This design was run with modified .lib files in place of the original ASAP7 PDK's. Gate delays, capacitances and power were changed (see the excerpt below), so these are not the results of the original ASAP7. The PDK's .lef, .gds and wire RC files are unchanged.

--- src/rtl/lcd_write_sequencer_pkg.sv ---
// Shared definitions for the LCD write sequencer: state codes, HD44780
// command bytes, the power-on init ROM and the slow-command classifier.
package lcd_pkg;

   // FSM state codes (plain constants so legacy tools can probe them).
   typedef logic [2:0] state_t;
   localparam state_t ST_PWR_WAIT = 3'd0;
   localparam state_t ST_LOAD     = 3'd1;
   localparam state_t ST_SETUP    = 3'd2;
   localparam state_t ST_EN_HI    = 3'd3;
   localparam state_t ST_HOLD     = 3'd4;
   localparam state_t ST_EXEC     = 3'd5;
   localparam state_t ST_IDLE     = 3'd6;

   // HD44780 command bytes.
   localparam logic [7:0] FUNC_SET = 8'h38;  // 8-bit bus, 2 lines, 5x8 font
   localparam logic [7:0] DISP_ON  = 8'h0C;  // display on, cursor off
   localparam logic [7:0] ENTRY    = 8'h06;  // increment, no shift
   localparam logic [7:0] CLEAR    = 8'h01;
   localparam logic [7:0] HOME     = 8'h02;
   localparam logic [7:0] DDRAM_L1 = 8'h80;
   localparam logic [7:0] DDRAM_L2 = 8'hC0;

   // Index of the final init command.
   localparam logic [2:0] INIT_LAST = 3'd4;

   // NOTE: the init table is a constant function, not a register array, so it
   // needs no reset and synthesises to plain decode logic.
   function automatic logic [7:0] init_rom(input logic [2:0] idx);
      case (idx)
         3'd0:    init_rom = FUNC_SET;
         3'd1:    init_rom = DISP_ON;
         3'd2:    init_rom = ENTRY;
         3'd3:    init_rom = CLEAR;
         3'd4:    init_rom = DDRAM_L1;
         default: init_rom = 8'h00;
      endcase
   endfunction

   // Clear and home need the long execution wait; everything else is short.
   function automatic logic is_slow_cmd(input logic rs, input logic [7:0] db);
      is_slow_cmd = !rs && ((db == CLEAR) || (db == HOME));
   endfunction

endpackage

--- src/rtl/lcd_write_sequencer_if.sv ---
// Write handshake between the scan-code mapper (master) and the LCD write
// sequencer (slave), including the cursor pointer fed back to the mapper.
interface lcd_write_sequencer_if;
   logic       wr_valid;
   logic [7:0] wr_db;
   logic       wr_rs;
   logic       ptr_load;
   logic [4:0] ptr_new;
   logic       wr_ready;
   logic [4:0] pointer;

   modport master (
      output wr_valid, wr_db, wr_rs, ptr_load, ptr_new,
      input  wr_ready, pointer
   );

   modport slave (
      input  wr_valid, wr_db, wr_rs, ptr_load, ptr_new,
      output wr_ready, pointer
   );
endinterface

--- src/rtl/lcd_write_sequencer_delay_counter.sv ---
// Loadable down-counter shared by every timed phase of the sequencer.
// done_o is high while the count sits at zero; a load wins over counting.
module lcd_delay_counter #(
   parameter int CNT_W = 20
) (
   input  logic             clk,
   input  logic             rst_n,
   input  logic             load_i,
   input  logic [CNT_W-1:0] load_val_i,
   output logic             done_o
);

   logic [CNT_W-1:0] cnt_q, cnt_d;

   // Next count: reload, else count down and park at zero.
   always_comb begin
      cnt_d = cnt_q;
      if (load_i)
         cnt_d = load_val_i;
      else if (cnt_q != '0)
         cnt_d = cnt_q - 1'b1;
   end

   // Count register.
   // NOTE: clocked state uses non-blocking assignments so every register in the
   // design samples its inputs from the same edge, independent of block order.
   always_ff @(posedge clk or negedge rst_n) begin
      if (!rst_n)
         cnt_q <= '0;
      else
         cnt_q <= cnt_d;
   end

   assign done_o = (cnt_q == '0);

endmodule

--- src/rtl/lcd_write_sequencer.sv ---
// HD44780 write sequencer: runs the power-on init sequence, then accepts one
// {byte, RS} write per handshake, generates setup/EN/hold/exec bus timing and
// owns the cursor pointer read back by the mapper.
module lcd_write_sequencer
   import lcd_pkg::*;
#(
   parameter int T_POWERUP = 750000,
   parameter int T_SETUP   = 2,
   parameter int T_EN      = 12,
   parameter int T_HOLD    = 2,
   parameter int T_EXEC    = 2500,
   parameter int T_CLEAR   = 82000,
   parameter int CNT_W     = 20
) (
   input  logic                 clk,
   input  logic                 rst_n,
   lcd_write_sequencer_if.slave wr,
   output logic                 init_done,
   output logic [7:0]           lcd_db,
   output logic                 lcd_rs,
   output logic                 lcd_rw,
   output logic                 lcd_en
);

   // Counter preload values: a state lasting T cycles is entered with T-1.
   // Power-up spends its first cycle arming the counter, hence T_POWERUP-2.
   localparam logic [CNT_W-1:0] LD_PWR   = CNT_W'((T_POWERUP > 1) ? T_POWERUP - 2 : 0);
   localparam logic [CNT_W-1:0] LD_SETUP = CNT_W'(T_SETUP - 1);
   localparam logic [CNT_W-1:0] LD_EN    = CNT_W'(T_EN - 1);
   localparam logic [CNT_W-1:0] LD_HOLD  = CNT_W'(T_HOLD - 1);
   localparam logic [CNT_W-1:0] LD_EXEC  = CNT_W'(T_EXEC - 1);
   localparam logic [CNT_W-1:0] LD_CLEAR = CNT_W'(T_CLEAR - 1);

   state_t     state_q, state_d;
   logic [2:0] idx_q, idx_d;
   logic       armed_q, armed_d;
   logic       init_done_q, init_done_d;
   logic [7:0] db_q, db_d;
   logic       rs_q, rs_d;
   logic       en_q, en_d;
   logic [4:0] ptr_q, ptr_d;

   logic             cnt_load;
   logic [CNT_W-1:0] cnt_val;
   logic             cnt_done;

   lcd_delay_counter #(.CNT_W(CNT_W)) u_delay (
      .clk        (clk),
      .rst_n      (rst_n),
      .load_i     (cnt_load),
      .load_val_i (cnt_val),
      .done_o     (cnt_done)
   );

   // Sequencer FSM: next state, bus/pointer updates and counter preloads.
   // NOTE: every signal written here gets a default first, so no path can
   // leave one unassigned and infer a latch.
   always_comb begin
      state_d     = state_q;
      idx_d       = idx_q;
      armed_d     = armed_q;
      init_done_d = init_done_q;
      db_d        = db_q;
      rs_d        = rs_q;
      en_d        = en_q;
      ptr_d       = ptr_q;
      cnt_load    = 1'b0;
      cnt_val     = '0;

      case (state_q)
         ST_PWR_WAIT: begin
            if (!armed_q) begin
               armed_d = 1'b1;
               if (T_POWERUP == 1) begin
                  state_d = ST_LOAD;
               end else begin
                  cnt_load = 1'b1;
                  cnt_val  = LD_PWR;
               end
            end else if (cnt_done) begin
               state_d = ST_LOAD;
            end
         end
         ST_LOAD: begin
            db_d     = init_rom(idx_q);
            rs_d     = 1'b0;
            state_d  = ST_SETUP;
            cnt_load = 1'b1;
            cnt_val  = LD_SETUP;
         end
         ST_SETUP: begin
            if (cnt_done) begin
               state_d  = ST_EN_HI;
               en_d     = 1'b1;
               cnt_load = 1'b1;
               cnt_val  = LD_EN;
            end
         end
         ST_EN_HI: begin
            if (cnt_done) begin
               state_d  = ST_HOLD;
               en_d     = 1'b0;
               cnt_load = 1'b1;
               cnt_val  = LD_HOLD;
            end
         end
         ST_HOLD: begin
            if (cnt_done) begin
               state_d  = ST_EXEC;
               cnt_load = 1'b1;
               cnt_val  = is_slow_cmd(rs_q, db_q) ? LD_CLEAR : LD_EXEC;
            end
         end
         ST_EXEC: begin
            if (cnt_done) begin
               if (init_done_q) begin
                  state_d = ST_IDLE;
               end else if (idx_q == INIT_LAST) begin
                  init_done_d = 1'b1;
                  state_d     = ST_IDLE;
               end else begin
                  idx_d   = idx_q + 3'd1;
                  state_d = ST_LOAD;
               end
            end
         end
         ST_IDLE: begin
            if (wr.wr_valid) begin
               db_d     = wr.wr_db;
               rs_d     = wr.wr_rs;
               ptr_d    = wr.ptr_load ? wr.ptr_new : ptr_q + 5'd1;
               state_d  = ST_SETUP;
               cnt_load = 1'b1;
               cnt_val  = LD_SETUP;
            end
         end
         default: state_d = ST_PWR_WAIT;
      endcase
   end

   // State and output registers; reset forces EN low immediately.
   always_ff @(posedge clk or negedge rst_n) begin
      if (!rst_n) begin
         state_q     <= ST_PWR_WAIT;
         idx_q       <= '0;
         armed_q     <= 1'b0;
         init_done_q <= 1'b0;
         db_q        <= '0;
         rs_q        <= 1'b0;
         en_q        <= 1'b0;
         ptr_q       <= '0;
      end else begin
         state_q     <= state_d;
         idx_q       <= idx_d;
         armed_q     <= armed_d;
         init_done_q <= init_done_d;
         db_q        <= db_d;
         rs_q        <= rs_d;
         en_q        <= en_d;
         ptr_q       <= ptr_d;
      end
   end

   assign wr.wr_ready = (state_q == ST_IDLE);
   assign wr.pointer  = ptr_q;
   assign init_done   = init_done_q;
   assign lcd_db      = db_q;
   assign lcd_rs      = rs_q;
   assign lcd_rw      = 1'b0;
   assign lcd_en      = en_q;

endmodule

--- src/flat_wrapper.sv ---
// flat-port wrapper written by rule: the top's interface ports become plain ports
module lcd_write_sequencer_flat import lcd_pkg::*;
#(
   parameter int T_POWERUP = 750000,
   parameter int T_SETUP   = 2,
   parameter int T_EN      = 12,
   parameter int T_HOLD    = 2,
   parameter int T_EXEC    = 2500,
   parameter int T_CLEAR   = 82000,
   parameter int CNT_W     = 20
)
  (clk, rst_n, init_done, lcd_db, lcd_rs, lcd_rw, lcd_en, wr_wr_valid, wr_wr_db, wr_wr_rs, wr_ptr_load, wr_ptr_new, wr_wr_ready, wr_pointer);
  lcd_write_sequencer_if wr_i ();
  input  logic clk;
  input  logic rst_n;
  output logic init_done;
  output logic [7:0] lcd_db;
  output logic lcd_rs;
  output logic lcd_rw;
  output logic lcd_en;
  input wire logic [$bits(wr_i.wr_valid)-1:0] wr_wr_valid;
  input wire logic [$bits(wr_i.wr_db)-1:0] wr_wr_db;
  input wire logic [$bits(wr_i.wr_rs)-1:0] wr_wr_rs;
  input wire logic [$bits(wr_i.ptr_load)-1:0] wr_ptr_load;
  input wire logic [$bits(wr_i.ptr_new)-1:0] wr_ptr_new;
  output wire logic [$bits(wr_i.wr_ready)-1:0] wr_wr_ready;
  output wire logic [$bits(wr_i.pointer)-1:0] wr_pointer;
  assign wr_i.wr_valid = wr_wr_valid;
  assign wr_i.wr_db = wr_wr_db;
  assign wr_i.wr_rs = wr_wr_rs;
  assign wr_i.ptr_load = wr_ptr_load;
  assign wr_i.ptr_new = wr_ptr_new;
  assign wr_wr_ready = wr_i.wr_ready;
  assign wr_pointer = wr_i.pointer;
  lcd_write_sequencer #(.T_POWERUP(T_POWERUP), .T_SETUP(T_SETUP), .T_EN(T_EN), .T_HOLD(T_HOLD), .T_EXEC(T_EXEC), .T_CLEAR(T_CLEAR), .CNT_W(CNT_W)) u_core (.clk(clk), .rst_n(rst_n), .wr(wr_i), .init_done(init_done), .lcd_db(lcd_db), .lcd_rs(lcd_rs), .lcd_rw(lcd_rw), .lcd_en(lcd_en));
endmodule
--- config.mk ---
export PLATFORM = asap7
export DESIGN_NAME = lcd_write_sequencer_flat
export DESIGN_NICKNAME = d
export VERILOG_FILES = /design/src/rtl/lcd_write_sequencer_pkg.sv /design/src/rtl/lcd_write_sequencer_if.sv /design/src/rtl/lcd_write_sequencer_delay_counter.sv /design/src/rtl/lcd_write_sequencer.sv /design/src/flat_wrapper.sv
export SDC_FILE = /design/constraint.sdc
export NUM_CORES = 1
export LEC_CHECK = 0
export ABC_AREA = 1
export BUFFER_PORTS_ARGS = -buffer_cell BUFx2_ASAP7_75t_R
export CAP_MARGIN = 15
export CORE_MARGIN = 1.2
export CORE_UTILIZATION = 50
export CORNER = TC
export DETAILED_ROUTE_END_ITERATION = 10
export PLACE_DENSITY = 0.71
export REMOVE_ABC_BUFFERS = 1
export SLEW_MARGIN = 10
export SYNTH_ARGS = -nofsm -noshare
export SYNTH_HDL_FRONTEND = slang
export SYNTH_SLANG_ARGS = --single-unit
export TC_NLDM_LIB_FILES = /design/modified/asap7sc7p5t_AO_RVT_TT_nldm_211120.lib /design/modified/asap7sc7p5t_INVBUF_RVT_TT_nldm_220122.lib /design/modified/asap7sc7p5t_OA_RVT_TT_nldm_211120.lib /design/modified/asap7sc7p5t_SIMPLE_RVT_TT_nldm_211120.lib /design/modified/asap7sc7p5t_SEQ_RVT_TT_nldm_220123.lib
--- constraint.sdc ---
# times in ps, capacitances in fF
create_clock -name clk -period 1140 [get_ports clk]
set_clock_uncertainty 20 [all_clocks]
set_input_delay 114 -clock clk [delete_from_list [all_inputs] [get_ports clk]]
set_output_delay 114 -clock clk [all_outputs]
set_load 3 [all_outputs]
--- asap7_excerpts/config.mk ---
# Some lines of asap7/config.mk
# The design's config.mk overrides what is set with ?=.
export DONT_USE_CELLS          = *x1p*_ASAP7* *xp*_ASAP7*
export DONT_USE_CELLS          += SDF* ICG*
export PLACE_DENSITY ?= 0.60
export MIN_ROUTING_LAYER       ?= M2
export MIN_CLK_ROUTING_LAYER   ?= M4
export MAX_ROUTING_LAYER       ?= M7
--- asap7_excerpts/tech.lef ---
# Some lines of asap7/lef/asap7_tech_1x_201209.lef
LAYER M2
  TYPE ROUTING ;
  DIRECTION HORIZONTAL ;
  WIDTH 0.018 ;
  PITCH 0.045 0.036 ;
END M2
LAYER M3
  TYPE ROUTING ;
  DIRECTION VERTICAL ;
  PITCH 0.036 ;
  WIDTH 0.018 ;
END M3
LAYER M4
  TYPE ROUTING ;
  DIRECTION HORIZONTAL ;
  PITCH 0.048 ;
  WIDTH 0.024 ;
END M4
LAYER M5
  TYPE ROUTING ;
  DIRECTION VERTICAL ;
  PITCH 0.048 ;
  WIDTH 0.024 ;
END M5
LAYER M6
  TYPE ROUTING ;
  DIRECTION HORIZONTAL ;
  PITCH 0.064 ;
  WIDTH 0.032 ;
END M6
LAYER M7
  TYPE ROUTING ;
  DIRECTION VERTICAL ;
  PITCH 0.064 ;
  WIDTH 0.032 ;
  TYPE ROUTING ;
  DIRECTION VERTICAL ;
END M7
# Some lines of asap7/lef/asap7sc7p5t_28_R_1x_220121a.lef
SITE asap7sc7p5t
  CLASS CORE ;
  SIZE 0.054 BY 0.270 ;
END asap7sc7p5t
--- asap7_excerpts/setRC.tcl ---
# Some lines of asap7/setRC.tcl
# kohm/um and fF/um, for estimates until the routed wires are extracted.
set_layer_rc -layer M2 -resistance 4.62311E-02 -capacitance 1.84542E-01
set_layer_rc -layer M3 -resistance 3.63251E-02 -capacitance 1.53955E-01
set_layer_rc -layer M4 -resistance 2.03083E-02 -capacitance 1.89434E-01
set_layer_rc -layer M5 -resistance 1.93005E-02 -capacitance 1.71593E-01
set_layer_rc -layer M6 -resistance 1.18619E-02 -capacitance 1.76146E-01
set_layer_rc -layer M7 -resistance 1.25311E-02 -capacitance 1.47030E-01
set_wire_rc -signal -resistance 3.23151E-02 -capacitance 1.73323E-01
set_wire_rc -clock -resistance 5.13971E-02 -capacitance 1.44549E-01
--- asap7_excerpts/modified/cells.lib ---
/* Modified .lib (not the original ASAP7 values) */
/* An excerpt, not the whole library; the values are the modified ones that the flow read. Cells:
   for some kinds of gate, the type with the most instances after synthesis of run 1. Some cells of
   the worst setup path after synthesis of run 1 are included. Delay tables are given for some arcs
   of that path, cut to the rows and columns near its slews and loads. Further tables are examples,
   with their first few index points only. All files have the units and conditions of the first.
   Everything else is left out. */
/* /design/modified/asap7sc7p5t_AO_RVT_TT_nldm_211120.lib (modified) */
library (asap7sc7p5t_AO_RVT_TT_nldm_211120) {
  delay_model : table_lookup;
  capacitive_load_unit (1,ff);
  leakage_power_unit : "1pW";
  time_unit : "1ps";
  voltage_unit : "1V";
  nom_voltage : 0.7;
  lu_table_template (delay_template_7x7_x1) {
    variable_1 : input_net_transition;
    variable_2 : total_output_net_capacitance;
  }
  power_lut_template (power_template_7x7_x1) {
    variable_1 : input_transition_time;
    variable_2 : total_output_net_capacitance;
  }
  cell (AOI21x1_ASAP7_75t_R) {
    area : 0.11664;
    leakage_power () {
      value : 133.307;
    }
    pin (Y) {
      direction : output;
      function : "(!A1 * !B) + (!A2 * !B)";
      timing () {
        related_pin : "A2";
        timing_sense : negative_unate;
        timing_type : combinational;
        cell_rise (delay_template_7x7_x1) {
          index_1 ("10, 20, 40");
          index_2 ("2.88, 5.76");
          values ( \
            "18.8909, 29.4024", \
            "21.4482, 31.955", \
            "26.1685, 36.9616" \
          );
        }
      }
      internal_power () {
        related_pin : "B";
        when : "(!A1 * !A2)";
        rise_power (power_template_7x7_x1) {
          index_1 ("5, 10");
          index_2 ("0.36, 0.72");
          values ( \
            "0.27395, 0.278212", \
            "0.267745, 0.273047" \
          );
        }
      }
    }
    pin (A1) {
      direction : input;
      capacitance : 1.09027;
    }
    pin (A2) {
      direction : input;
      capacitance : 0.944023;
    }
    pin (B) {
      direction : input;
      capacitance : 1.11168;
    }
  }
}
/* /design/modified/asap7sc7p5t_INVBUF_RVT_TT_nldm_220122.lib (modified) */
library (asap7sc7p5t_INVBUF_RVT_TT_nldm_211120) {
  lu_table_template (delay_template_7x7_x1) {
    variable_1 : input_net_transition;
    variable_2 : total_output_net_capacitance;
  }
  cell (BUFx2_ASAP7_75t_R) {
    area : 0.0729;
    leakage_power () {
      value : 150.069;
    }
    pin (Y) {
      direction : output;
      function : "A";
    }
    pin (A) {
      direction : input;
      capacitance : 0.534279;
    }
  }
  cell (BUFx6f_ASAP7_75t_R) {
    area : 0.1458;
    pin (Y) {
      direction : output;
      function : "A";
      timing () {
        related_pin : "A";
        timing_sense : positive_unate;
        timing_type : combinational;
        cell_rise (delay_template_7x7_x1) {
          index_1 ("10, 20");
          index_2 ("5.76, 11.52");
          values ( \
            "24.4873, 30.0235", \
            "28.7719, 34.285" \
          );
        }
      }
    }
    pin (A) {
      direction : input;
      capacitance : 1.20287;
    }
  }
  cell (INVx1_ASAP7_75t_R) {
    area : 0.04374;
    leakage_power () {
      value : 35.2996;
    }
    pin (Y) {
      direction : output;
      function : "!A";
    }
    pin (A) {
      direction : input;
      capacitance : 0.595131;
    }
  }
  cell (INVx3_ASAP7_75t_R) {
    area : 0.0729;
    pin (Y) {
      direction : output;
      function : "!A";
      timing () {
        related_pin : "A";
        timing_sense : negative_unate;
        timing_type : combinational;
        cell_fall (delay_template_7x7_x1) {
          index_1 ("10, 20, 40, 80");
          index_2 ("1.44, 2.88, 5.76");
          values ( \
            "9.90315, 12.8523, 17.6847", \
            "12.9145, 16.9212, 23.0543", \
            "16.7885, 22.364, 30.7848", \
            "21.6794, 29.4522, 41.1656" \
          );
        }
      }
    }
    pin (A) {
      direction : input;
      capacitance : 1.69619;
    }
  }
}
/* /design/modified/asap7sc7p5t_OA_RVT_TT_nldm_211120.lib (modified) */
library (asap7sc7p5t_OA_RVT_TT_nldm_211120) {
  lu_table_template (delay_template_7x7_x1) {
    variable_1 : input_net_transition;
    variable_2 : total_output_net_capacitance;
  }
  cell (OA21x2_ASAP7_75t_R) {
    area : 0.10206;
    leakage_power () {
      value : 236.503;
    }
    pin (Y) {
      direction : output;
      function : "(A1 * B) + (A2 * B)";
      timing () {
        related_pin : "A1";
        timing_sense : positive_unate;
        timing_type : combinational;
        cell_rise (delay_template_7x7_x1) {
          index_1 ("5, 10, 20");
          index_2 ("1.44, 2.88");
          values ( \
            "33.8662, 39.7874", \
            "36.3081, 42.2253", \
            "41.623, 47.4504" \
          );
        }
      }
    }
    pin (A1) {
      direction : input;
      capacitance : 0.477028;
    }
    pin (A2) {
      direction : input;
      capacitance : 0.503006;
    }
    pin (B) {
      direction : input;
      capacitance : 0.492482;
    }
  }
}
/* /design/modified/asap7sc7p5t_SIMPLE_RVT_TT_nldm_211120.lib (modified) */
library (asap7sc7p5t_SIMPLE_RVT_TT_nldm_211120) {
  lu_table_template (delay_template_7x7_x1) {
    variable_1 : input_net_transition;
    variable_2 : total_output_net_capacitance;
  }
  power_lut_template (power_template_7x7_x1) {
    variable_1 : input_transition_time;
    variable_2 : total_output_net_capacitance;
  }
  cell (AND3x1_ASAP7_75t_R) {
    area : 0.08748;
    leakage_power () {
      value : 61.4636;
    }
    pin (Y) {
      direction : output;
      function : "(A * B * C)";
      timing () {
        related_pin : "A";
        timing_sense : positive_unate;
        timing_type : combinational;
        cell_rise (delay_template_7x7_x1) {
          index_1 ("5, 10");
          index_2 ("0.72, 1.44");
          values ( \
            "26.0648, 30.5659", \
            "27.6068, 32.1642" \
          );
        }
      }
    }
    pin (A) {
      direction : input;
      capacitance : 0.412828;
    }
    pin (B) {
      direction : input;
      capacitance : 0.387111;
    }
    pin (C) {
      direction : input;
      capacitance : 0.386603;
    }
  }
  cell (NAND2x1_ASAP7_75t_R) {
    area : 0.08748;
    leakage_power () {
      value : 116.781;
    }
    pin (Y) {
      direction : output;
      function : "(!A) + (!B)";
      internal_power () {
        related_pin : "B";
        rise_power (power_template_7x7_x1) {
          index_1 ("5, 10");
          index_2 ("0.72, 1.44");
          values ( \
            "0.193895, 0.201608", \
            "0.186267, 0.19231" \
          );
        }
      }
    }
    pin (A) {
      direction : input;
      capacitance : 0.980281;
    }
    pin (B) {
      direction : input;
      capacitance : 0.980428;
    }
  }
  cell (NAND2x2_ASAP7_75t_R) {
    area : 0.1458;
    pin (Y) {
      direction : output;
      function : "(!A) + (!B)";
      timing () {
        related_pin : "A";
        timing_sense : negative_unate;
        timing_type : combinational;
        cell_rise (delay_template_7x7_x1) {
          index_1 ("20, 40, 80");
          index_2 ("1.44, 2.88, 5.76");
          values ( \
            "15.1767, 18.1293, 23.7998", \
            "20.5547, 24.5249, 31.1235", \
            "28.0359, 33.6409, 42.5309" \
          );
        }
      }
    }
    pin (A) {
      direction : input;
      capacitance : 1.90283;
    }
    pin (B) {
      direction : input;
      capacitance : 2.01912;
    }
  }
  cell (NOR2x1_ASAP7_75t_R) {
    area : 0.08748;
    leakage_power () {
      value : 64.009;
    }
    pin (Y) {
      direction : output;
      function : "(!A * !B)";
    }
    pin (A) {
      direction : input;
      capacitance : 0.791074;
    }
    pin (B) {
      direction : input;
      capacitance : 0.803572;
    }
  }
  cell (NOR2x2_ASAP7_75t_R) {
    area : 0.1458;
    pin (Y) {
      direction : output;
      function : "(!A * !B)";
      timing () {
        related_pin : "A";
        timing_sense : negative_unate;
        timing_type : combinational;
        cell_fall (delay_template_7x7_x1) {
          index_1 ("20, 40");
          index_2 ("2.88, 5.76, 11.52");
          values ( \
            "28.2527, 36.5765, 52.8322", \
            "37.6857, 48.1493, 65.0014" \
          );
        }
      }
    }
    pin (A) {
      direction : input;
      capacitance : 1.52532;
    }
    pin (B) {
      direction : input;
      capacitance : 1.62016;
    }
  }
  cell (OR3x1_ASAP7_75t_R) {
    area : 0.08748;
    leakage_power () {
      value : 68.1627;
    }
    pin (Y) {
      direction : output;
      function : "(A) + (B) + (C)";
      timing () {
        related_pin : "A";
        timing_sense : positive_unate;
        timing_type : combinational;
        cell_rise (delay_template_7x7_x1) {
          index_1 ("5, 10");
          index_2 ("0.72, 1.44");
          values ( \
            "20.2231, 24.8748", \
            "22.7702, 27.413" \
          );
        }
      }
    }
    pin (A) {
      direction : input;
      capacitance : 0.390396;
    }
    pin (B) {
      direction : input;
      capacitance : 0.365021;
    }
    pin (C) {
      direction : input;
      capacitance : 0.36521;
    }
  }
  cell (TIEHIx1_ASAP7_75t_R) {
    area : 0.04374;
    leakage_power () {
      value : 0.911906;
    }
    pin (H) {
      direction : output;
      function : "1";
    }
  }
  cell (XOR2x2_ASAP7_75t_R) {
    area : 0.16038;
    leakage_power () {
      value : 157.935;
    }
    pin (Y) {
      direction : output;
      function : "(A * !B) + (!A * B)";
      timing () {
        related_pin : "A";
        timing_sense : positive_unate;
        timing_type : combinational;
        when : "!B";
        cell_rise (delay_template_7x7_x1) {
          index_1 ("5, 10");
          index_2 ("1.44, 2.88, 5.76");
          values ( \
            "32.4762, 37.9841, 47.4236", \
            "34.1769, 39.681, 49.1203" \
          );
        }
      }
    }
    pin (A) {
      direction : input;
      capacitance : 0.801128;
    }
    pin (B) {
      direction : input;
      capacitance : 0.845667;
    }
  }
}
/* /design/modified/asap7sc7p5t_SEQ_RVT_TT_nldm_220123.lib (modified) */
library (asap7sc7p5t_SEQ_RVT_TT_nldm_220123) {
  lu_table_template (delay_template_7x7) {
    variable_1 : input_net_transition;
    variable_2 : total_output_net_capacitance;
  }
  power_lut_template (passive_power_template_7x1) {
    variable_1 : input_transition_time;
  }
  cell (DFFASRHQNx1_ASAP7_75t_R) {
    area : 0.37908;
    leakage_power () {
      value : 354.923;
    }
    pin (QN) {
      direction : output;
      function : "IQN";
      timing () {
        related_pin : "CLK";
        timing_sense : non_unate;
        timing_type : rising_edge;
        cell_fall (delay_template_7x7) {
          index_1 ("5, 10");
          index_2 ("2.88, 5.76");
          values ( \
            "62.511, 75.0001", \
            "64.1192, 76.6083" \
          );
        }
      }
    }
    pin (CLK) {
      direction : input;
      capacitance : 0.444383;
      internal_power () {
        when : "(!D * !RESETN * !SETN * !QN)";
        rise_power (passive_power_template_7x1) {
          index_1 ("5, 10");
          values ( \
            "0.299056, 0.295801" \
          );
        }
      }
    }
    pin (D) {
      direction : input;
      capacitance : 0.539212;
    }
    pin (RESETN) {
      direction : input;
      capacitance : 0.710198;
    }
    pin (SETN) {
      direction : input;
      capacitance : 1.03627;
    }
    ff (IQN,IQNN) {
      clear : "!SETN";
      clocked_on : "CLK";
      next_state : "!D";
      preset : "!RESETN";
    }
  }
}
# results with the modified .lib
Yosys cells after proc, flatten, opt, wreduce, memory -nomap -nowiden
Cells that the tools add are included.
{"block": "totals", "register_bits": 43, "in_bits": 18, "out_inout_bits": 18, "word_cells": 84}
{"block": "classes", "add_sub_neg": 3, "eq_ne": 19, "n_mux": 34, "bitwise_logic": 2, "n_reduce_logical": 17}
{"cell": "20-bit case mux with 6 select lines", "count": 1}
{"cell": "20-bit 2-to-1 mux", "count": 4}
{"cell": "8-bit case mux with 5 select lines", "count": 1}
{"cell": "3-bit 2-to-1 mux", "count": 9}
{"cell": "3-bit case mux with 7 select lines", "count": 1}
{"cell": "20-bit logical NOT", "count": 1}
{"cell": "20-bit nonzero test", "count": 1}
{"cell": "20-bit by 1-bit subtractor with 20-bit output, second input constant", "count": 1}
{"cell": "17-bit 2-to-1 mux", "count": 1}
{"cell": "8-bit case mux with 2 select lines", "count": 1}
{"cell": "3-bit by 2-bit equality test with 1-bit output, second input constant", "count": 4}
{"cell": "3-bit equality test, second input constant", "count": 4}
{"cell": "2-bit by 1-bit != test with 1-bit output, second input constant", "count": 6}
{"cell": "1-bit 2-to-1 mux", "count": 10}
{"cell": "8-bit by 1-bit equality test with 1-bit output, second input constant", "count": 1}
{"cell": "8-bit by 2-bit equality test with 1-bit output, second input constant", "count": 1}
{"cell": "8-bit 2-to-1 mux", "count": 1}
{"cell": "7-bit AND reduction", "count": 1}
{"cell": "3-bit by 1-bit equality test with 1-bit output, second input constant", "count": 2}
{"cell": "3-bit logical NOT", "count": 2}
{"cell": "2-bit AND reduction", "count": 3}
{"cell": "2-bit nonzero test", "count": 3}
{"cell": "5-bit by 1-bit adder with 5-bit output, second input constant", "count": 1}
{"cell": "5-bit 2-to-1 mux", "count": 1}
{"cell": "other kinds (12)", "count": 14}

Longest topological paths before layout
Gate-level depths: netlist of run 1.
{"block": "logic_depth", "word_depth": 7, "ltp_mapped": 12, "ltp_nobuf": 11}

By module
A second synthesis of run 1 with hierarchy kept.
{"block": "unflattened", "cells_unflattened": 399, "hier_area_um2": 51.453}
{"mod": "lcd_write_sequencer", "instances": 1, "cells_per_inst": 220, "area_per_inst_um2": 28.037, "seq_area_each_um2": 8.719}
{"mod": "lcd_delay_counter", "instances": 1, "cells_per_inst": 179, "area_per_inst_um2": 23.415, "seq_area_each_um2": 7.582}

Worst setup path after synthesis of run 1
No wires, ideal clock.
{"block": "synth_timing", "path_type": "reg2reg", "startpoint": "register u_core.u_delay.cnt_q[0]", "endpoint": "register u_core.u_delay.cnt_q[15]", "setup_time_ps": 19.6, "arrival_time_ps": 372.6, "required_time_ps": 1100.4, "path_slack_ps": 727.8, "stages_incl_launch_ff": 13, "path_buffers": 1, "synth_period_minus_slack_ps": 412.2, "path_cell_list": "DFFASRHQNx1 -> NAND2x2 -> NOR2x2 -> NAND2x2 -> NOR2x2 -> NAND2x2 -> INVx3 -> AOI21x1 -> NAND2x2 -> INVx3 -> BUFx6f -> NAND3x1 -> INVx3"}
{"block": "synth_between", "elab_chain_len": 4, "word_cells_on_any_way": 10, "cone_classes": "add/sub (1); mux (6); reduce/logical (3)"}
{"item": "start: declaration", "line_no": "lcd_write_sequencer_delay_counter.sv:13", "source": "logic [CNT_W-1:0] cnt_q, cnt_d;"}
{"item": "start signal: assignment", "line_no": "lcd_write_sequencer_delay_counter.sv:31", "source": "cnt_q <= cnt_d;"}
{"item": "parallel branches: the longest is 4 deep, another holds 20-bit by 1-bit subtractor with 20-bit output"}
Parallel ways; which one is timed is not known. The select of a mux whose other input is x is not followed.
A chain may end at the register's enable or synchronous reset.

Worst setup path after layout of run 1
{"block": "layout_timing", "startpoint": "register u_core.state_q[1]", "endpoint": "register u_core.u_delay.cnt_q[10]"}
{"block": "layout_between", "elab_chain_len": 4, "word_cells_on_any_way": 11, "cone_classes": "eq/ne (5); mux (3); reduce/logical (3)"}
{"item": "start: declaration", "line_no": "lcd_write_sequencer.sv:34", "source": "state_t state_q, state_d;"}
{"item": "start signal: assignment", "line_no": "lcd_write_sequencer.sv:153", "source": "state_q <= state_d;"}
{"item": "3-bit by 2-bit equality test with 1-bit output / 3-bit equality test (equally long branches)", "line_no": "lcd_write_sequencer.sv:70", "source": "case (state_q)"}
{"item": "3-bit OR reduction (no line)"}
{"item": "1-bit case mux with 4 select lines", "line_no": "lcd_write_sequencer.sv:70"}
{"item": "20-bit 2-to-1 mux / 2-bit nonzero test (equally long branches)"}
Parallel ways exist; a longest one is shown, timed or not.

Cells and area after synthesis of run 1, for the excerpt's cell types
{"cell": "NAND2x1", "count": 52, "area_um2": 4.549}
{"cell": "DFFASRHQNx1", "count": 43, "area_um2": 16.300}
{"cell": "INVx1", "count": 41, "area_um2": 1.793}
{"cell": "AOI21x1", "count": 29, "area_um2": 3.383}
{"cell": "AND3x1", "count": 16, "area_um2": 1.400}
{"cell": "NOR2x1", "count": 11, "area_um2": 0.962}
{"cell": "XOR2x2", "count": 9, "area_um2": 1.443}
{"cell": "OR3x1", "count": 9, "area_um2": 0.787}
{"cell": "OA21x2", "count": 7, "area_um2": 0.714}
{"cell": "NAND2x2", "count": 4, "area_um2": 0.583}
{"cell": "INVx3", "count": 4, "area_um2": 0.292}
{"cell": "NOR2x2", "count": 3, "area_um2": 0.437}
{"cell": "BUFx2", "count": 3, "area_um2": 0.219}
{"cell": "BUFx6f", "count": 1, "area_um2": 0.146}
{"cell": "TIEHIx1", "count": 1, "area_um2": 0.044}
{"cell": "types not in the excerpt (21)", "count": 71, "area_um2": 8.267}
{"cell": "all cells", "count": 304, "area_um2": 41.320}

Slew, load and delay along the worst setup path after synthesis of run 1
No wires, ideal clock.
{"block": "synth_path_start", "path_type": "reg2reg", "launch_clock_arrival_ps": 0.0}
{"cell": "DFFASRHQNx1", "pins": "CLK -> QN", "edge_in_out": "rise -> fall", "input_transition_ps": 0.0, "output_load_fF": 3.62, "cell_delay_ps": 64.1, "t_out_ps": 64.1}
{"cell": "NAND2x2", "pins": "A -> Y", "edge_in_out": "fall -> rise", "input_transition_ps": 39.9, "output_load_fF": 3.75, "cell_delay_ps": 26.5, "t_out_ps": 90.6}
{"cell": "NOR2x2", "pins": "A -> Y", "edge_in_out": "rise -> fall", "input_transition_ps": 28.9, "output_load_fF": 4.13, "cell_delay_ps": 36.5, "t_out_ps": 127.1}
{"cell": "NAND2x2", "pins": "A -> Y", "edge_in_out": "fall -> rise", "input_transition_ps": 40.0, "output_load_fF": 4.88, "cell_delay_ps": 29.1, "t_out_ps": 156.2}
{"cell": "NOR2x2", "pins": "A -> Y", "edge_in_out": "rise -> fall", "input_transition_ps": 33.0, "output_load_fF": 4.66, "cell_delay_ps": 40.4, "t_out_ps": 196.6}
{"cell": "NAND2x2", "pins": "B -> Y", "edge_in_out": "fall -> rise", "input_transition_ps": 44.5, "output_load_fF": 3.87, "cell_delay_ps": 25.4, "t_out_ps": 222.0}
{"cell": "INVx3", "pins": "A -> Y", "edge_in_out": "rise -> fall", "input_transition_ps": 28.4, "output_load_fF": 4.76, "cell_delay_ps": 23.8, "t_out_ps": 245.8}
{"cell": "AOI21x1", "pins": "A2 -> Y", "edge_in_out": "fall -> rise", "input_transition_ps": 26.5, "output_load_fF": 5.11, "cell_delay_ps": 31.2, "t_out_ps": 277.0}
{"cell": "NAND2x2", "pins": "A -> Y", "edge_in_out": "rise -> fall", "input_transition_ps": 49.3, "output_load_fF": 4.53, "cell_delay_ps": 19.8, "t_out_ps": 296.8}
{"cell": "INVx3", "pins": "A -> Y", "edge_in_out": "fall -> rise", "input_transition_ps": 25.9, "output_load_fF": 1.61, "cell_delay_ps": 17.1, "t_out_ps": 313.8}
{"cell": "BUFx6f", "pins": "A -> Y", "edge_in_out": "rise -> rise", "input_transition_ps": 18.6, "output_load_fF": 10.09, "cell_delay_ps": 32.3, "t_out_ps": 346.1}
{"cell": "NAND3x1", "pins": "A -> Y", "edge_in_out": "rise -> fall", "input_transition_ps": 24.9, "output_load_fF": 1.70, "cell_delay_ps": 14.6, "t_out_ps": 360.7}
{"cell": "INVx3", "pins": "A -> Y", "edge_in_out": "fall -> rise", "input_transition_ps": 18.8, "output_load_fF": 0.54, "cell_delay_ps": 11.9, "t_out_ps": 372.6}
{"block": "synth_capture", "arrival_time_ps": 372.6, "required_time_ps": 1100.4, "path_slack_ps": 727.8}

# results with the modified .lib
==> results of run 1 <==
## power by group through the flow
stage / clock (mW) / sequential (mW) / combinational, mW
final: 0.0280 / 0.0335 / 0.00364
after global routing: 0.0295 / 0.0336 / 0.00392
after CTS: 0.0283 / 0.0335 / 0.00361
after detailed placement: 0 / 0.0349 / 0.00361
after global placement: 0 / 0.0349 / 0.00359
after floorplan: 0 / 0.0349 / 0.00127
## cells by family (layout without fill, tap and decap cells)
logic type	count (synthesis)	after routing	synth area share [%]
simple gates	110	110	25.8
compound gates	79	79	21.7
buf+inv	57	94	7.80
flops	43	43	39.4
xor+xnor	13	13	5.05
other cells	2	44	0.212
## layer usage
metal | track usage, % | vias to the layer above | part of all wire (%)
M3 | 14.3 | 123 | 51
M1 | - | 1099 | -
M5 | 2.07 | 0 | 3.8
M4 | 1.94 | 32 | 7.3
M2 | 15.5 | 1564 | 37
M6 | 0 | 0 | 0
M7 | 0 | - | 0
## how the worst max path moves through the flow
stage	end	slack (ps)	cells after the start
floorplan	u_core.u_delay.cnt_q[10]	724	10
global placement	u_core.u_delay.cnt_q[10]	685	10
detailed placement	u_core.u_delay.cnt_q[10]	682	10
CTS	u_core.u_delay.cnt_q[10]	673	10
global route	u_core.u_delay.cnt_q[10]	651	9
finish	u_core.u_delay.cnt_q[10]	671	9
## cell usage in the layout (no fill, tap or decap), types with 5 or more instances in the layout
cell         Yosys  final
BUFx2            3     40
NAND3x1          5      5
AO21x1          26     26
INVx1           41     41
OA21x2           7      7
XOR2x2           9      9
OR3x1            9      9
AOI21x1         29     29
AND3x1          16     16
NOR2x1          11     11
NAND2x1         52     52
TIEHIx1          1     43
DFFASRHQNx1     43     43
## flip-flops by register name, indices dropped and copies added (netlist names)
| signal | cells |
|---|---|
| u_core.state_q | 3 |
| u_core.lcd_en | 1 |
| u_core.idx_q | 3 |
| u_core.armed_q | 1 |
| u_core.init_done | 1 |
| u_core.u_delay.cnt_q | 20 |
| u_core.wr.pointer | 5 |
| u_core.lcd_db | 8 |
| u_core.lcd_rs | 1 |
## area by class of cell
cell class	instances	area share [%]
Clock inverter	1	0.184
Timing Repair Buffer	34	5.20
Tap cell	66	4.04
Tie cell	44	4.04
Inverter	52	5.45
Multi-Input combinational cell	202	45.5
Clock buffer	7	1.35
Sequential cell	43	34.2
==> metrics, run 1 <==
most common cell in the netlist=NAND2x1; Synth top area share=39.4%; TNS Setup=0 ps; WP buf/inv=2; Final Total Pwr=0.0651 mW; Total Wirelength=735 µm; pin count of the biggest net entering global routing=44; CTS root buf=BUFx2; Int Pwr=0.0480 mW; vias in the first global route=2628; CTS sink count=43; Area contributors post-synth=DFFASRHQNx1 (39%), NAND2x1 (11%), AOI21x1 (8.2%), AO21x1 (5.5%), INVx1 (4.3%); Data required, critical path=1177 ps; PostCTS Resize Cnt=0; maxcap violations=0; worst vdd ir=479 µV; hold depth=1; P per Cell Area=1370 nW/µm²; CTS Buffer Depth=2; CP max-delay cell=DFFASRHQNx1; leakage power=41.9 nW; die area=132 µm²; CP cell instances=NOR2x2 -> NAND2x1 -> INVx4 -> NAND2x1 -> NAND2x1 -> AOI21x1 -> NAND2x2 -> INVx3 -> AND3x1; share of the clock period used by the worst path=41.1%; Hold Path End=u_core.armed_q; Worst Path Max Fanout=11; Seq pwr share=51.5%; Pre-antenna DRT Iters=4; final core utilization=59.3%; Overflow after GRT=0; switching pwr=0.0171 mW; Critical Path Most Common Cell=NAND2x1; dpl hpwl=562 µm; M3 wire len=376 µm; Seq/Total Area, Yosys=39.4%; # DRC=0; I/O Buffers=34; I/O pins=36; FF-to-FF path depth=9; postcts setup bufs=0; Post-CTS Hold Buffers=0; CP Launch Point=u_core.state_q[1]; Final Setup Violations=0; Critical Path Source Type=flop; M2 Routed Length=275 µm; DP Cell Count=441; Final Slew Violations=0; leading area contributor after synthesis=DFFASRHQNx1; Initial Utilization=51.4%; post-route ant nets=0; Max-slew headroom=24.0%; RD Place Congestion=0.562; synth warn=1; final hold vios=0; RSZ-0062 raised after global routing=no; DR WL M4=54 µm; Most used DFF post-synth=DFFASRHQNx1; Worst-Skew Late Latency=74 ps; Ant. Diodes=0; CTS tree=built; die width=11.5 µm; Hold Startpoint=u_core.armed_q; fin worst setup slack=671 ps; CP endpoint kind=flop; worst flop-to-flop path endpoint=u_core.u_delay.cnt_q[10]; core area=80.4 µm²; FILL cells=419; placed inst area=46.9 µm²; Crit path max-delay family=simple AND/OR/NAND/NOR gates; # H-tree levels=2; Yosys cell types=36; flops & latches, synth=43; Via Count=2818; area delta synth->final=15.3%; share of post-route cells with drive strength above 1=23.2%; fmax=2130 MHz; fin cells=449; Comb pwr share=5.6%; critical path arrival=505 ps; HP Class=reg2reg; pre-CTS setup slack=682 ps; cells after synthesis=304; Post-Syn Area=41.3 µm²; type of the worst setup path=reg2reg; first-pass GRT wire length=1220 µm; Die H=11.5 µm; syn avg cell area=0.136 µm²; Register-to-Register Setup Slack=671 ps; GRT Util Overall=6.94%; design area=47.7 µm²; TritonCTS buffer count=5; Std-Cell Rows=33; FFs w/ async S/R, synth=100%; WL/cell=1.64 µm; vias per inst=6.28; Slew @ Worst Pin=243 ps; status=complete, no violations; Final Net Count=400; register area=16.3 µm²; final worst path period need=469 ps; most frequent cells after synthesis=NAND2x1 (52), DFFASRHQNx1 (43), INVx1 (41); max incr delay on CP=81 ps; final hold slack=32.3 ps; CTS clk-pin slew, worst paths=49 ps; area of the multi-input gates=21.7 µm²; clock power share=42.9%; RR Startpoint=u_core.state_q[1]; Net Sw Frac=26.3%; Iteration-0 DRC Markers=43
(Power assumes the default switching activity.)
==> run 2, diff against run 1 <==
--- a/config.mk
+++ b/config.mk
@@ -12,7 +12,7 @@
 export CORE_UTILIZATION = 50
 export CORNER = TC
 export DETAILED_ROUTE_END_ITERATION = 10
-export PLACE_DENSITY = 0.71
+export PLACE_DENSITY = 0.74
 export REMOVE_ABC_BUFFERS = 1
 export SLEW_MARGIN = 10
 export SYNTH_ARGS = -nofsm -noshare
==> constraint.sdc (replaced) <==
# times in ps, capacitances in fF
create_clock -name clk -period 400 [get_ports clk]
set_clock_uncertainty 20 [all_clocks]
set_input_delay 40 -clock clk [delete_from_list [all_inputs] [get_ports clk]]
set_output_delay 40 -clock clk [all_outputs]
set_load 3 [all_outputs]
# results with the modified .lib
==> metrics, run 2 (synthesized netlist as in run 1, its figures left out) <==
# H-tree levels=2 (unchanged); Total Wirelength=741 µm (+0.82%); M2 Routed Length=280 µm (+1.8%); Std-Cell Rows=33 (unchanged); pre-CTS setup slack=-0.953 ps (-683 ps); final hold slack=5.87 ps (-26.4 ps); CTS root buf=BUFx2; type of the worst setup path=reg2reg; worst vdd ir=1130 µV (+140%); switching pwr=0.0457 mW (+170%); die width=11.5 µm (unchanged); Pre-antenna DRT Iters=3 (-1); Comb pwr share=8.0% (+2.4 points); HP Class=in2reg; Worst-Skew Late Latency=71 ps (-3 ps); Final Setup Violations=0 (unchanged); RSZ-0062 raised after global routing=no; vias per inst=5.98 (-4.7%); Initial Utilization=51.4% (unchanged); I/O pins=36 (unchanged); share of post-route cells with drive strength above 1=32.2% (+8.9 points); Final Total Pwr=0.188 mW (+190%); Critical Path Source Type=flop; final worst path period need=383 ps (-85.5 ps); vias in the first global route=2878 (+9.5%); commonest non-fill, non-tap cell in the layout=BUFx2; Seq pwr share=50.7% (-0.8 points); RD Place Congestion=0.557 (-0.84%); P per Cell Area=3650 nW/µm² (+170%); M3 wire len=372 µm (-1.1%); maxcap violations=0 (unchanged); CTS sink count=43 (unchanged); Max-slew headroom=27.0% (+3.0 points); GRT Util Overall=7.14% (+0.20 points); Largest register FFs=20 (unchanged); Overflow after GRT=0 (unchanged); fin worst setup slack=16.7 ps (-654 ps); Ant. Diodes=0 (unchanged); Final Net Count=446 (+12%); # DRC=0 (unchanged); Slew @ Worst Pin=234 ps (-9.56 ps); status=complete, no violations; Worst Path Max Fanout=7 (-4); Int Pwr=0.143 mW (+200%); CTS tree=built; CTS Buffer Depth=2 (unchanged); DR WL M4=56 µm (+3.7%); core area=80.4 µm² (unchanged); leading cell types in the layout, fill and taps excluded=BUFx2 (64), NAND2x1 (52), DFFASRHQNx1 (43), TIEHIx1 (43), INVx1 (40); final hold vios=0 (unchanged); Die H=11.5 µm (unchanged); area delta synth->final=25.0%; Final Slew Violations=0 (unchanged); Net Sw Frac=24.3% (-2.0 points); Most flops, register=u_core.u_delay.cnt_q; die area=132 µm² (unchanged); I/O Buffers=34 (unchanged); critical path arrival=421 ps (-84 ps); Via Count=2962 (+5.1%); WL/cell=1.50 µm (-8.6%); share of the clock period used by the worst path=95.8% (+55 points); first-pass GRT wire length=1270 µm (+4.5%); TritonCTS buffer count=5 (unchanged); Data required, critical path=438 ps (-739 ps); CTS clk-pin slew, worst paths=46 ps (-3 ps); CP endpoint kind=flop; clock power share=41.3% (-1.6 points); dpl hpwl=589 µm (+4.7%); leakage power=49.5 nW (+18%); fmax=2610 MHz (+22%); pin count of the biggest net entering global routing=44 (unchanged); post-route ant nets=0 (unchanged); Iteration-0 DRC Markers=71 (+65%)
[run 2: cell count changes in the layout (fill, tap and decap cells not counted), sizes merged]
cell  previous run  this run
BUF             41        87
[run 2: through the flow]
| step | cells | instance area (µm²) | TNS [ps] | util (%) |
|---|---|---|---|---|
| after global placement | 454 | 48.1 | 0 | 59.8 |
| after detailed placement | 454 | 48.1 | -1.38 | 59.8 |
| after floorplan | 341 | 42.5 | -112 | - |
| after CTS | 483 | 50.4 | 0 | 62.8 |
| after global routing | 495 | 51.7 | 0 | 64.3 |
| final | 495 | 51.7 | 0 | 64.3 |
[run 2: routing by layer]
layer	up-vias	part of all wire [%]	track usage (%)
M6	0	0	0
M2	1599	38	15.8
M4	33	7.6	1.86
M3	139	50	15.1
M5	0	4.2	1.88
M1	1191	-	-
M7	-	0	0
[run 2: final cells by class]
type	count	area, µm²
Fill cell	444	28.7
Multi-Input combinational cell	202	21.8
Sequential cell	43	16.3
Timing Repair Buffer	79	6.20
Inverter	52	2.68
Tap cell	66	1.92
Tie cell	44	1.92
Clock buffer	8	0.714
Timing Repair inverter	1	0.0875
[run 2: path summary, 6_finish.rpt]
| path | depth (start not counted) | slack [ps] | to | startpoint |
|---|---|---|---|---|
| max in group asynchronous | 2 | 295 | u_core.u_delay.cnt_q[1] | rst_n |
| setup / recovery | 10 | 17 | u_core.wr.pointer[2] | u_core.state_q[2] |
| hold reg to reg | 1 | 32 | u_core.armed_q | u_core.armed_q |
| setup reg to reg | 10 | 17 | u_core.wr.pointer[2] | u_core.state_q[2] |
| min in group asynchronous | 2 | 15 | u_core.wr.pointer[3] | rst_n |
| hold / removal | 4 | 6 | u_core.lcd_db[0] | wr_wr_db[0] |
[run 2: power by group through the flow]
| stage | Sequential, mW | Clock (mW) | Combinational (mW) |
|---|---|---|---|
| 3_5_place_dp | 0.0995 | 0 | 0.0101 |
| 3_3_place_gp | 0.0995 | 0 | 0.0101 |
| 5_1_grt | 0.0956 | 0.0822 | 0.0160 |
| 6_report | 0.0956 | 0.0777 | 0.0150 |
| 2_1_floorplan | 0.0994 | 0 | 0.00358 |
| 4_1_cts | 0.0956 | 0.0792 | 0.0140 |
[run 2: worst max-delay path, stage by stage (launching register included)]
cell	delay, ps
DFFASRHQNx1	69
BUFx6f	30
NOR2x2	20
NAND2x1	37
INVx4	19
NAND2x1	18
BUFx3	33
INVx1	35
OA21x2	50
NOR2x1	21
AO21x1	18
[run 2: timing repair]
item	4_1_cts	5_1_grt
hold buffers	18	5
pin swaps	0	3
setup buffers	3	6
endpoints found under the setup margin	7	19
resized for setup	1	9
hold endpoints to repair	13	6
cloned	0	1
